--- src/rtl/servo_pwm_capture_avalon.sv ---
// Avalon-MM PWM capture: measures high time and period of the last complete
// cycle on pwm_in, in clock_clk cycles, with a coherent period shadow for reads.
module servo_pwm_capture_avalon #(
  parameter int CNT_W          = 32,
  parameter int TIMEOUT_CYCLES = 2000000
) (
  input  logic        clock_clk,
  input  logic        reset_low,
  input  logic        cs,
  input  logic        read,
  input  logic        write,
  input  logic [1:0]  address,
  input  logic [31:0] writedata,
  output logic [31:0] readdata,
  input  logic        pwm_in
);

  typedef enum logic [1:0] {IDLE, HIGH, LOW} state_t;

  typedef struct packed {
    logic rd;
    logic wr_sts;
    logic wr_ctrl;
  } bus_req_t;

  localparam logic [CNT_W-1:0] TMO = CNT_W'(TIMEOUT_CYCLES);
  localparam logic [CNT_W-1:0] ONE = CNT_W'(1);

  state_t           state;
  logic [CNT_W-1:0] cnt, hi_lat, high_time, period, period_shadow;
  logic             valid, timeout, overrun, enable;
  logic             pwm_m, pwm_s, pwm_d;
  logic             rise, fall, halt;
  bus_req_t         req;

  always_ff @(posedge clock_clk or negedge reset_low) begin
    if (!reset_low) begin
      pwm_m <= 1'b0;
      pwm_s <= 1'b0;
      pwm_d <= 1'b0;
    end else begin
      pwm_m <= pwm_in;
      pwm_s <= pwm_m;
      pwm_d <= pwm_s;
    end
  end

  assign rise = pwm_s & ~pwm_d;
  assign fall = ~pwm_s & pwm_d;

  assign req.rd      = cs & read;
  assign req.wr_sts  = cs & write & (address == 2'd2);
  assign req.wr_ctrl = cs & write & (address == 2'd3);

  // A disabling CTRL write takes priority over an edge seen in the same cycle.
  assign halt = ~enable | (req.wr_ctrl & ~writedata[0]);

  always_ff @(posedge clock_clk or negedge reset_low) begin
    if (!reset_low) begin
      state     <= IDLE;
      cnt       <= '0;
      hi_lat    <= '0;
      high_time <= '0;
      period    <= '0;
      valid     <= 1'b0;
      timeout   <= 1'b0;
      overrun   <= 1'b0;
    end else begin
      if (req.wr_sts) begin
        if (writedata[0]) valid   <= 1'b0;
        if (writedata[1]) timeout <= 1'b0;
        if (writedata[3]) overrun <= 1'b0;
      end
      // Flag sets below come later in the block so they beat a same-cycle clear.
      if (halt) begin
        state <= IDLE;
        cnt   <= '0;
      end else begin
        case (state)
          IDLE: if (rise) begin
            cnt   <= ONE;
            state <= HIGH;
          end
          HIGH: if (cnt == TMO) begin
            timeout <= 1'b1;
            cnt     <= '0;
            state   <= IDLE;
          end else begin
            cnt <= cnt + ONE;
            if (fall) begin
              hi_lat <= cnt;
              state  <= LOW;
            end
          end
          LOW: if (cnt == TMO) begin
            timeout <= 1'b1;
            cnt     <= '0;
            state   <= IDLE;
          end else if (rise) begin
            period    <= cnt;
            high_time <= hi_lat;
            cnt       <= ONE;
            state     <= HIGH;
            valid     <= 1'b1;
            if (valid) overrun <= 1'b1;
          end else begin
            cnt <= cnt + ONE;
          end
          default: begin
            state <= IDLE;
            cnt   <= '0;
          end
        endcase
      end
    end
  end

  always_ff @(posedge clock_clk or negedge reset_low) begin
    if (!reset_low) begin
      readdata      <= '0;
      period_shadow <= '0;
      enable        <= 1'b1;
    end else begin
      if (req.wr_ctrl) enable <= writedata[0];
      if (req.rd) begin
        case (address)
          2'd0: begin
            readdata      <= 32'(high_time);
            period_shadow <= period;
          end
          2'd1:    readdata <= 32'(period_shadow);
          2'd2:    readdata <= {28'b0, overrun, pwm_s, timeout, valid};
          default: readdata <= {31'b0, enable};
        endcase
      end
    end
  end

  logic unused_wd;
  assign unused_wd = ^{writedata[31:4], writedata[2]};

endmodule

--- config.mk ---
export PLATFORM = ihp-sg13g2
export DESIGN_NAME = servo_pwm_capture_avalon
export DESIGN_NICKNAME = d
export VERILOG_FILES = /design/src/rtl/servo_pwm_capture_avalon.sv
export SDC_FILE = /design/constraint.sdc
export NUM_CORES = 1
export LEC_CHECK = 0
export ABC_AREA = 1
export BUFFER_PORTS_ARGS = -buffer_cell sg13g2_buf_1
export CAP_MARGIN = 20
export CELL_PAD_IN_SITES_DETAIL_PLACEMENT = 1
export CELL_PAD_IN_SITES_GLOBAL_PLACEMENT = 2
export CORE_ASPECT_RATIO = 0.5
export CORE_UTILIZATION = 30
export CTS_CLUSTER_SIZE = 5
export DETAILED_ROUTE_END_ITERATION = 10
export HOLD_SLACK_MARGIN = 0.03
export PLACE_DENSITY_LB_ADDON = 0.1
export SETUP_SLACK_MARGIN = 0.05
export SLEW_MARGIN = 20
export SYNTH_ARGS = -nofsm -noshare
export SYNTH_HDL_FRONTEND = slang
export SYNTH_SLANG_ARGS = --single-unit
--- constraint.sdc ---
create_clock -name clock_clk -period 1.7 [get_ports clock_clk]
set_clock_uncertainty 0.15 [all_clocks]
set_input_delay 0.34 -clock clock_clk [delete_from_list [all_inputs] [get_ports clock_clk]]
set_output_delay 0.34 -clock clock_clk [all_outputs]
set_load 0.05 [all_outputs]
==> run_results.csv, run 1 <==
group,metric,value,unit
pwr,peakVddDrop,6.30,mV
critical_path,end_kind,"register",
critical_path,worstPathCellList,"nand2_2 > nor2_2 > buf_1 > nand3_1 > nor2_2 > nand4_1 > buf_2 > nor3_2 > nand3_1 > nor3_2 > nand2_2 > nand2_2 > nor2b_2",
critical_path,cp_slowest_cell,"dfrbpq_2",
route,num_vias,6306,
synthesis,yosysSeqAreaShare,64.7,%
route,drc,0,
layout,fin_nets,1110,
synthesis,synth.ff_latch_count,201,
sta,report.final.setup_viol,0,
clocking,clkLatencyLatePin,0.27,ns
floorplanning,fp.dieW,353,µm
floorplanning,io-pin-count,72,
global_route,gr-usage-metal3,11.5,%
pwr,power_leakage,1860,nW
sta,slew_viol_final,0,
clocking,cts_sinks,201,
sta,worst_slew_pin_slew,0.301,ns
floorplanning,die_h,194,µm
layout,finalNonFillerCells,1077,
synthesis,ys_types,27,
global_route,grt_pass1_vias,7363,
critical_path,path_max_fanout,4,
route,viasPerCell,5.86,
sta,period_share,99.9,%
global_route,busiest_layer,"Metal2",
clocking,cts_tree,"done",
route,wire_per_inst,29.3,µm
route,postRouteAntennaNets,0,
sta,holdWs,0.0648,ns
sta,fin_crit,1.70,ns
global_route,metal4_usage,0,%
clocking,numCtsBuffers,50,
place,dp.cells,996,
synthesis,synth_warnings,1,
clocking,cts_max_path_buffers,3,
global_route,overflow,0,
layout,drive_gt1_share,22.4,%
synthesis,yosys.area.top_type,"dfrbpq_1",
sta,relSlewSlack,88.0,%
job,cap_violations,0,
global_route,use_metal2,13.8,%
clocking,clk_pin_slew,0.02,ns
sta,hold_viol,0,
critical_path,cpPeakStageDelay,0.19,ns
global_route,grt_max_degree,9,
critical_path,start_kind,"register",
place,place.gp.congestion,0.449,
critical_path,path_class,"reg -> reg",
status,status,"complete, no violations",
critical_path,critPathMostFrequentCell,"nand2_2",
place,hpwl,23400,µm
route,finalWirelength,31500,µm
sta,fmax,0.589,GHz
pwr,p_per_area,683,nW/µm²
place,placed_area,17300,µm²
critical_path,cp.arrival,1.70,ns
floorplanning,dieArea,68700,µm²
layout,fin_area,21000,µm²
floorplanning,rows,41,
synthesis,synth_top_area_share,64.7,%
floorplanning,initial_utilization,30.9,%
route,dr.pass1.iters,4,
synthesis,synth_nets,818,
clocking,root_buffer,"buf_16",
clocking,htreeDepth,3,
synthesis,syn_inst,778,
place,place_ws,-0.186,ns
global_route,grtUsageTotal,6.28,%
sta,rsz0062_at_grt,"true",
layout,antennaDiodeCount,0,
floorplanning,tap_cells,0,
place,port_buffers,42,
route,drt_iter0_drc,174,
layout,areaGrowthSynthToFinish,37.8,%
floorplanning,core,49200,µm²
critical_path,cp_data_required_time,1.70,ns
global_route,grt_pass1_wl,50000,µm
hold_path,min_path_type,"reg -> reg",
layout,fillCellCount,3179,
synthesis,netlist_area,15200,µm²
sta,setup_slack,0.00189,ns
synthesis,avgSynthCellArea,19.6,µm²
global_route,antenna_found_initial,0,
sta,drv_fanout,0,
synthesis,ys_top_cells_by_area,"dfrbpq_1, mux2_1, nand2_1",
logic make-up (layout without fill, tap and decap cells):
family | count (synthesis) | count (layout) | synth area share [%]
buf+inv | 105 | 404 | 4.52
flops | 201 | 201 | 64.7
mux | 63 | 63 | 7.51
compound gates | 129 | 129 | 8.16
simple gates | 280 | 280 | 15.1
layout make-up:
cell class	instances	area (µm²)	area share (%)
inverter	68	399	1.90
clock buffer	58	2610	12.4
clock inverter	1	5.44	0.0260
multi-input combinational	472	4920	23.4
sequential	201	9860	47.0
timing repair buffer	277	3180	15.2
metrics by stage:
step / utilization [%] / setup TNS, ns / total power, W
floorplan: - / 0 / 0.00710
global placement: 35.2 / -13.24 / 0.00750
detailed placement: 35.2 / -14.55 / 0.00751
CTS: 42.2 / -1.57 / 0.0144
global route: 42.6 / -9.43 / 0.0147
finish: 42.6 / 0 / 0.0143
synth_stat cells:
cell type  number
dfrbpq_1      201
nand2_1       132
o21ai_1        77
mux2_1         63
inv_1          61
nor2_1         43
nand3_1        42
a22oi_1        35
buf_1          25
nor3_1         24
a21oi_1        15
buf_2          11
nand4_1         9
inv_2           7
nand2_2         6
nor2_2          6
nor4_1          5
nor2b_1         4
and2_1          2
nand2b_1        2
nor3_2          2
a21o_1          1
a221oi_1        1
and3_1          1
buf_8           1
nand3b_1        1
nor2b_2         1
state kept, by name, indices dropped and copies added (netlist names):
register       flops
pwm_s              1
readdata          32
enable             1
overrun            1
high_time         32
period            32
cnt               32
valid              1
hi_lat            32
pwm_d              1
pwm_m              1
period_shadow     32
timeout            1
state              2
worst paths after layout:
check	cells past startpoint	to	start	slack, ns
max in group asynchronous	4	period[5]	reset_low	0.73
worst max register to register	13	cnt[31]	cnt[1]	0.002
min in group asynchronous	2	high_time[29]	reset_low	0.25
worst max-delay path	13	cnt[31]	cnt[1]	0.002
worst min register to register	0	pwm_s	pwm_m	0.06
worst min-delay path	0	pwm_s	pwm_m	0.06
layout by cell type, fill, tap and decap left out, types with 3 or more instances in the layout:
cell	count
nand2_1	86
buf_16	71
dfrbpq_2	5
o21ai_1	77
buf_8	31
buf_2	33
buf_1	188
a22oi_1	35
nand3_1	42
mux2_1	63
nor2_1	35
dfrbpq_1	196
a21oi_1	15
inv_1	53
nand2_2	52
inv_2	16
nor3_2	4
nor2_2	14
buf_4	11
nor3_1	22
nand4_1	9
nor4_1	3
nor2b_1	3
power breakdown:
group          internal, W  switching (W)
logic             0.000354       0.000481
clock network      0.00490        0.00186
registers          0.00666      0.0000676
total               0.0119        0.00241
routing by layer:
layer | wire length (µm) | part of all wire, % | up-vias
Metal1 | - | - | 3414
Metal2 | 15600 | 49 | 2882
Metal3 | 15900 | 50 | 10
Metal4 | 28 | 0.089 | 0
Metal5 | 0 | 0 | -
critical path, delay by kind of cell (launching register included):
kind	cells	cell delay (ns)
simple gates	11	1.03
flops	1	0.19
buf+inv	2	0.21
timing repair:
item | 4_1_cts | 5_1_grt
hold buffers | 1 | 0
hold endpoints to repair | 1 | 0
endpoints found under the setup margin | 115 | 129
setup buffers | 12 | 10
pin swaps | 12 | 13
resized for setup | 100 | 28
(Power assumes the default switching activity.)
==> inputs of run 2 (changes only) <==
Settings changed: CORE_UTILIZATION 30 to 37, SLEW_MARGIN 20 to not set.
==> run 2 against run 1 <==
  * The run now ends with setup timing unresolved
  * Routed wire length down 0.41%
  * Combinational power is 3.8% higher
  * Worst setup slack worse by 0.067 ns
  * Worst hold slack worse by 0.025 ns
  * Register-to-register slack worse by 0.07 ns
  * Largest power group is now registers
==> run_results.csv, run 2 (synthesized netlist as in run 1, its figures left out) <==
group,metric,value,unit
sta,setup_slack,-0.0648,ns
floorplanning,io-pin-count,72,
clocking,numCtsBuffers,50,
place,hpwl,22300,µm
status,violations,"setup timing",
job,cap_violations,0,
sta,rsz0062_at_grt,"true",
global_route,overflow,0,
sta,setup-tns-final,-0.150,ns
sta,hold_viol,0,
status,status,"finished with violations",
route,wire_per_inst,29.4,µm
layout,areaGrowthSynthToFinish,39.4,%
critical_path,end_kind,"register",
global_route,grt_pass1_wl,48500,µm
clocking,cts_tree,"done",
floorplanning,die_h,178,µm
pwr,peakVddDrop,15.1,mV
place,port_buffers,42,
clocking,clk_pin_slew,0.02,ns
sta,relSlewSlack,86.1,%
floorplanning,rows,37,
critical_path,cp.arrival,1.76,ns
global_route,grt_max_degree,9,
clocking,cts_max_path_buffers,3,
sta,worst_slew_pin_slew,0.348,ns
layout,fillCellCount,2414,
route,viasPerCell,6.02,
sta,fin_crit,1.76,ns
clocking,cts_sinks,201,
critical_path,start_kind,"register",
hold_path,min_path_type,"reg -> reg",
route,dr.pass1.iters,4,
pwr,combPwrFrac,6.1,%
pwr,switching_power,0.00239,W
sta,fmax,0.567,GHz
place,placed_area,17000,µm²
clocking,root_buffer,"buf_16",
clocking,clkLatencyLatePin,0.27,ns
pwr,clkPwrFrac,47.0,%
layout,final_common_cell,"dfrbpq_1",
global_route,antenna_found_initial,0,
sta,drv_fanout,0,
floorplanning,tap_cells,0,
route,postRouteAntennaNets,0,
route,finalWirelength,31400,µm
layout,layout_common_cells,"dfrbpq_1, buf_1, buf_16, o21ai_1, nand2_1",
global_route,grt_pass1_vias,7257,
critical_path,cp_data_required_time,1.70,ns
sta,slew_viol_final,0,
pwr,internal_power,0.0119,W
floorplanning,initial_utilization,38.0,%
floorplanning,core,40000,µm²
sta,period_share,104,%
pwr,power_leakage,1270,nW
floorplanning,fp.dieW,322,µm
pwr,p_per_area,675,nW/µm²
layout,drive_gt1_share,25.1,%
pwr,p_sw_share,16.7,%
global_route,grtUsageTotal,7.20,%
layout,final_util,53.0,%
floorplanning,dieArea,57400,µm²
route,num_vias,6428,
pwr,seqPwrFrac,47.0,%
route,drt_iter0_drc,173,
route,drc,0,
critical_path,path_class,"reg -> reg",
clocking,htreeDepth,3,
critical_path,path_max_fanout,4,
place,place.gp.congestion,0.444,
layout,antennaDiodeCount,0,
layout,fin_nets,1100,
layout,fin_area,21200,µm²
sta,report.final.setup_viol,5,
## run 2: cell count changes in the layout (fill, tap and decap cells not counted), moves of 4 or more
cell,delta
nand2_2,+16
buf_16,+10
nand2_1,-16
nor3_1,-4
dfrbpq_1,-4
nor3_2,+4
buf_1,-12
dfrbpq_2,+4
buf_2,+4
buf_8,-10
## run 2: layer usage
metal | GRT usage, % | vias to the layer above | wire length (µm)
Metal1 | - | 3390 | -
Metal2 | 15.7 | 2990 | 15800
Metal3 | 13.3 | 48 | 15300
Metal4 | 0 | 0 | 339
Metal5 | 0 | - | 0
## run 2: power groups by stage
stage | Clock (W) | Sequential [W] | Combinational [W]
2_1_floorplan | 0 | 0.00679 | 0.000313
3_3_place_gp | 0 | 0.00676 | 0.000708
3_5_place_dp | 0 | 0.00676 | 0.000719
4_1_cts | 0.00679 | 0.00672 | 0.000755
5_1_grt | 0.00700 | 0.00674 | 0.000958
6_report | 0.00672 | 0.00673 | 0.000867
## run 2: worst paths after layout
kind	cells after the start	slack, ns	endpoint	startpoint
max	12	-0.06	cnt[31]	cnt[0]
min	0	0.04	pwm_s	pwm_m
max reg2reg	12	-0.06	cnt[31]	cnt[0]
min reg2reg	0	0.04	pwm_s	pwm_m
max in group asynchronous	4	0.69	hi_lat[17]	reset_low
min in group asynchronous	2	0.36	hi_lat[24]	reset_low
## run 2: critical path, cell delays in order, from the launching register on
cell and delay (ns):
dfrbpq_2 0.18, nand2_2 0.06, nor2_2 0.10, nand3_1 0.11
nor2_2 0.10, nand4_1 0.13, buf_2 0.12, nor3_2 0.11
nand3_1 0.18, nor3_2 0.18, nand2_2 0.09, nand2_2 0.03
nor2b_2 0.09
## run 2: area by class of cell
cell class,count,area (µm²),share of cell area [%]
Multi-Input combinational cell,472,5020,23.7
Clock buffer,58,2610,12.3
Clock inverter,1,5.44,0.0257
Sequential cell,201,9860,46.5
Timing Repair Buffer,267,3320,15.7
Inverter,68,396,1.86
## run 2: per-stage QoR
stage | worst slack (ns) | total power (W) | cells | hold WS [ns]
3_3_place_gp | -0.104 | 0.00746 | 970 | 0.0348
5_1_grt | -0.193 | 0.0147 | 1067 | 0.0433
4_1_cts | -0.0192 | 0.0143 | 1048 | 0.0408
6_report | -0.0648 | 0.0143 | 1067 | 0.0402
3_5_place_dp | -0.206 | 0.00748 | 971 | 0.0348
2_1_floorplan | 0.0160 | 0.00710 | 778 | 0.0336
## run 2: repair_timing
item,CTS,global route
gates resized for setup,53,129
endpoints found under the setup margin,101,124
hold endpoints to repair,1,0
hold buffers,1,0
pin swaps,12,23
setup buffers,18,24
==> inputs of run 3 (changes only) <==
Settings changed: RECOVER_POWER set to 25.
==> run 3 against run 2 <==
  * Total power about the same
  * First-iteration DRC count increased by 3.5%
  * Count of clock-buffer cells in the layout unchanged
  * Largest power group unchanged
  * Critical path type unchanged
  * Sequential power about the same
  * Clock power about the same
  * Global-route usage unchanged
  * The run still ends with setup timing unresolved
  * Routed wire length about the same
  * Sequential cell count unchanged
==> run_results.csv, run 3 (synthesized netlist as in run 1, its figures left out) <==
group,metric,value,unit
clocking,numCtsBuffers,50,
pwr,power_leakage,1280,nW
critical_path,r2r_end,"cnt[31]",
floorplanning,io-pin-count,72,
critical_path,crit_cells,12,
pwr,combPwrFrac,6.0,%
layout,final_common_cell,"dfrbpq_1",
pwr,p_sw_share,16.7,%
job,cap_violations,0,
hold_path,hold_path_depth,0,
sta,relSlewSlack,86.4,%
global_route,grt_pass1_vias,7257,
critical_path,path_buf_inv,1,
pwr,switching_power,0.00239,W
clocking,cts_max_path_buffers,3,
sta,hold_viol,0,
floorplanning,rows,37,
hold_path,min_path_type,"reg -> reg",
pwr,p_per_area,677,nW/µm²
route,wire_per_inst,29.4,µm
route,drt_iter0_drc,179,
status,status,"finished with violations",
sta,rsz0062_at_grt,"true",
pwr,peakVddDrop,15.1,mV
floorplanning,die_h,178,µm
floorplanning,tap_cells,0,
critical_path,cp_data_required_time,1.70,ns
global_route,overflow,0,
layout,drive_gt1_share,23.9,%
route,drc,0,
clocking,htreeDepth,3,
clocking,cts_tree,"done",
floorplanning,fp.dieW,322,µm
status,violations,"setup timing",
clocking,clk_pin_slew,0.02,ns
critical_path,critPathMostFrequentCell,"nand2_2",
place,hpwl,22300,µm
route,postRouteAntennaNets,0,
clocking,cts_sinks,201,
global_route,grt_max_degree,9,
global_route,grt_pass1_wl,48500,µm
route,num_vias,6421,
pwr,clkPwrFrac,47.0,%
sta,drv_fanout,0,
place,port_buffers,42,
critical_path,path_max_fanout,4,
layout,antennaDiodeCount,0,
route,viasPerCell,6.02,
clocking,root_buffer,"buf_16",
sta,setup-tns-final,-0.179,ns
sta,period_share,104,%
sta,report.final.setup_viol,6,
floorplanning,dieArea,57400,µm²
global_route,antenna_found_initial,0,
layout,layout_common_cells,"dfrbpq_1, buf_1, buf_16, o21ai_1, nand2_1",
critical_path,r2r_slack,-0.07,ns
pwr,internal_power,0.0119,W
critical_path,cpPeakStageDelay,0.19,ns
hold_path,hp-start,"pwm_m",
layout,fin_nets,1100,
critical_path,start_kind,"register",
floorplanning,initial_utilization,38.0,%
sta,fin_crit,1.77,ns
critical_path,path_class,"reg -> reg",
critical_path,cp.arrival,1.77,ns
route,dr.pass1.iters,4,
route,finalWirelength,31400,µm
place,dp.cells,971,
layout,areaGrowthSynthToFinish,38.9,%
critical_path,worstPathCellList,"nand2_2 > nor2_2 > nand3_1 > nor2_2 > nand4_1 > buf_2 > nor3_2 > nand3_1 > nor3_2 > nand2_2 > nand2_2 > nor2b_2",
critical_path,critPathTopFamily,"simple AND/OR/NAND/NOR gates",
critical_path,r2r-start,"cnt[0]",
floorplanning,core,40000,µm²
place,place.gp.congestion,0.444,
sta,holdWs,0.0402,ns
sta,worst_slew_pin_slew,0.340,ns
critical_path,cp_slowest_cell,"dfrbpq_2",
hold_path,hold_end,"pwm_s",
critical_path,end_kind,"register",
global_route,grtUsageTotal,7.20,%
layout,finalNonFillerCells,1067,
clocking,clkLatencyLatePin,0.27,ns
pwr,seqPwrFrac,47.0,%
sta,setup_slack,-0.0713,ns
sta,slew_viol_final,0,
sta,fmax,0.565,GHz
critical_path,r2r_cells,12,
==> run 3: worst max-delay path by stage <==
| stage | endpoint | startpoint | slack (ns) |
|---|---|---|---|
| floorplan | cnt[31] | write | 0.02 |
| global placement | cnt[30] | write | -0.10 |
| detailed placement | hi_lat[2] | cnt[10] | -0.21 |
| CTS | cnt[24] | cnt[1] | -0.02 |
| global route | cnt[31] | cnt[11] | -0.19 |
| finish | cnt[31] | cnt[0] | -0.07 |
==> run 3: metrics by stage <==
stage / area, µm² / utilization (%) / power, W / worst slack (ns)
after detailed placement: 17000 / 42.5 / 0.00748 / -0.206
after global routing: 21100 / 52.8 / 0.0147 / -0.193
final: 21100 / 52.8 / 0.0143 / -0.0713
after floorplan: 15200 / - / 0.00710 / 0.0160
after CTS: 20100 / 50.2 / 0.0143 / -0.0192
after global placement: 17000 / 42.5 / 0.00746 / -0.104
==> run 3: area by class of cell <==
class,instances,area (µm²)
Fill cell,2420,18900
Sequential cell,201,9860
Multi-Input combinational cell,472,5010
Timing Repair Buffer,267,3250
Clock buffer,58,2610
Inverter,68,396
Clock inverter,1,5.44
==> run 3: power groups by stage <==
stage	logic [W]	registers (W)	clock network, W
2_1_floorplan	0.000313	0.00679	0
3_3_place_gp	0.000708	0.00676	0
3_5_place_dp	0.000719	0.00676	0
4_1_cts	0.000755	0.00672	0.00679
5_1_grt	0.000950	0.00674	0.00700
6_report	0.000857	0.00673	0.00673
==> run 3: routing by layer <==
| layer | wire [µm] | track usage, % | vias up |
|---|---|---|---|
| Metal5 | 0 | 0 | - |
| Metal4 | 302 | 0 | 0 |
| Metal3 | 15300 | 13.3 | 44 |
| Metal2 | 15800 | 15.7 | 2988 |
| Metal1 | - | - | 3389 |
==> run 3: timing repair <==
item	4_1_cts	5_1_grt
setup buffers	18	24
endpoints found under the hold margin	1	0
hold buffers	1	0
endpoints found under the setup margin	101	124
resized for setup	53	129
pin swaps	12	23
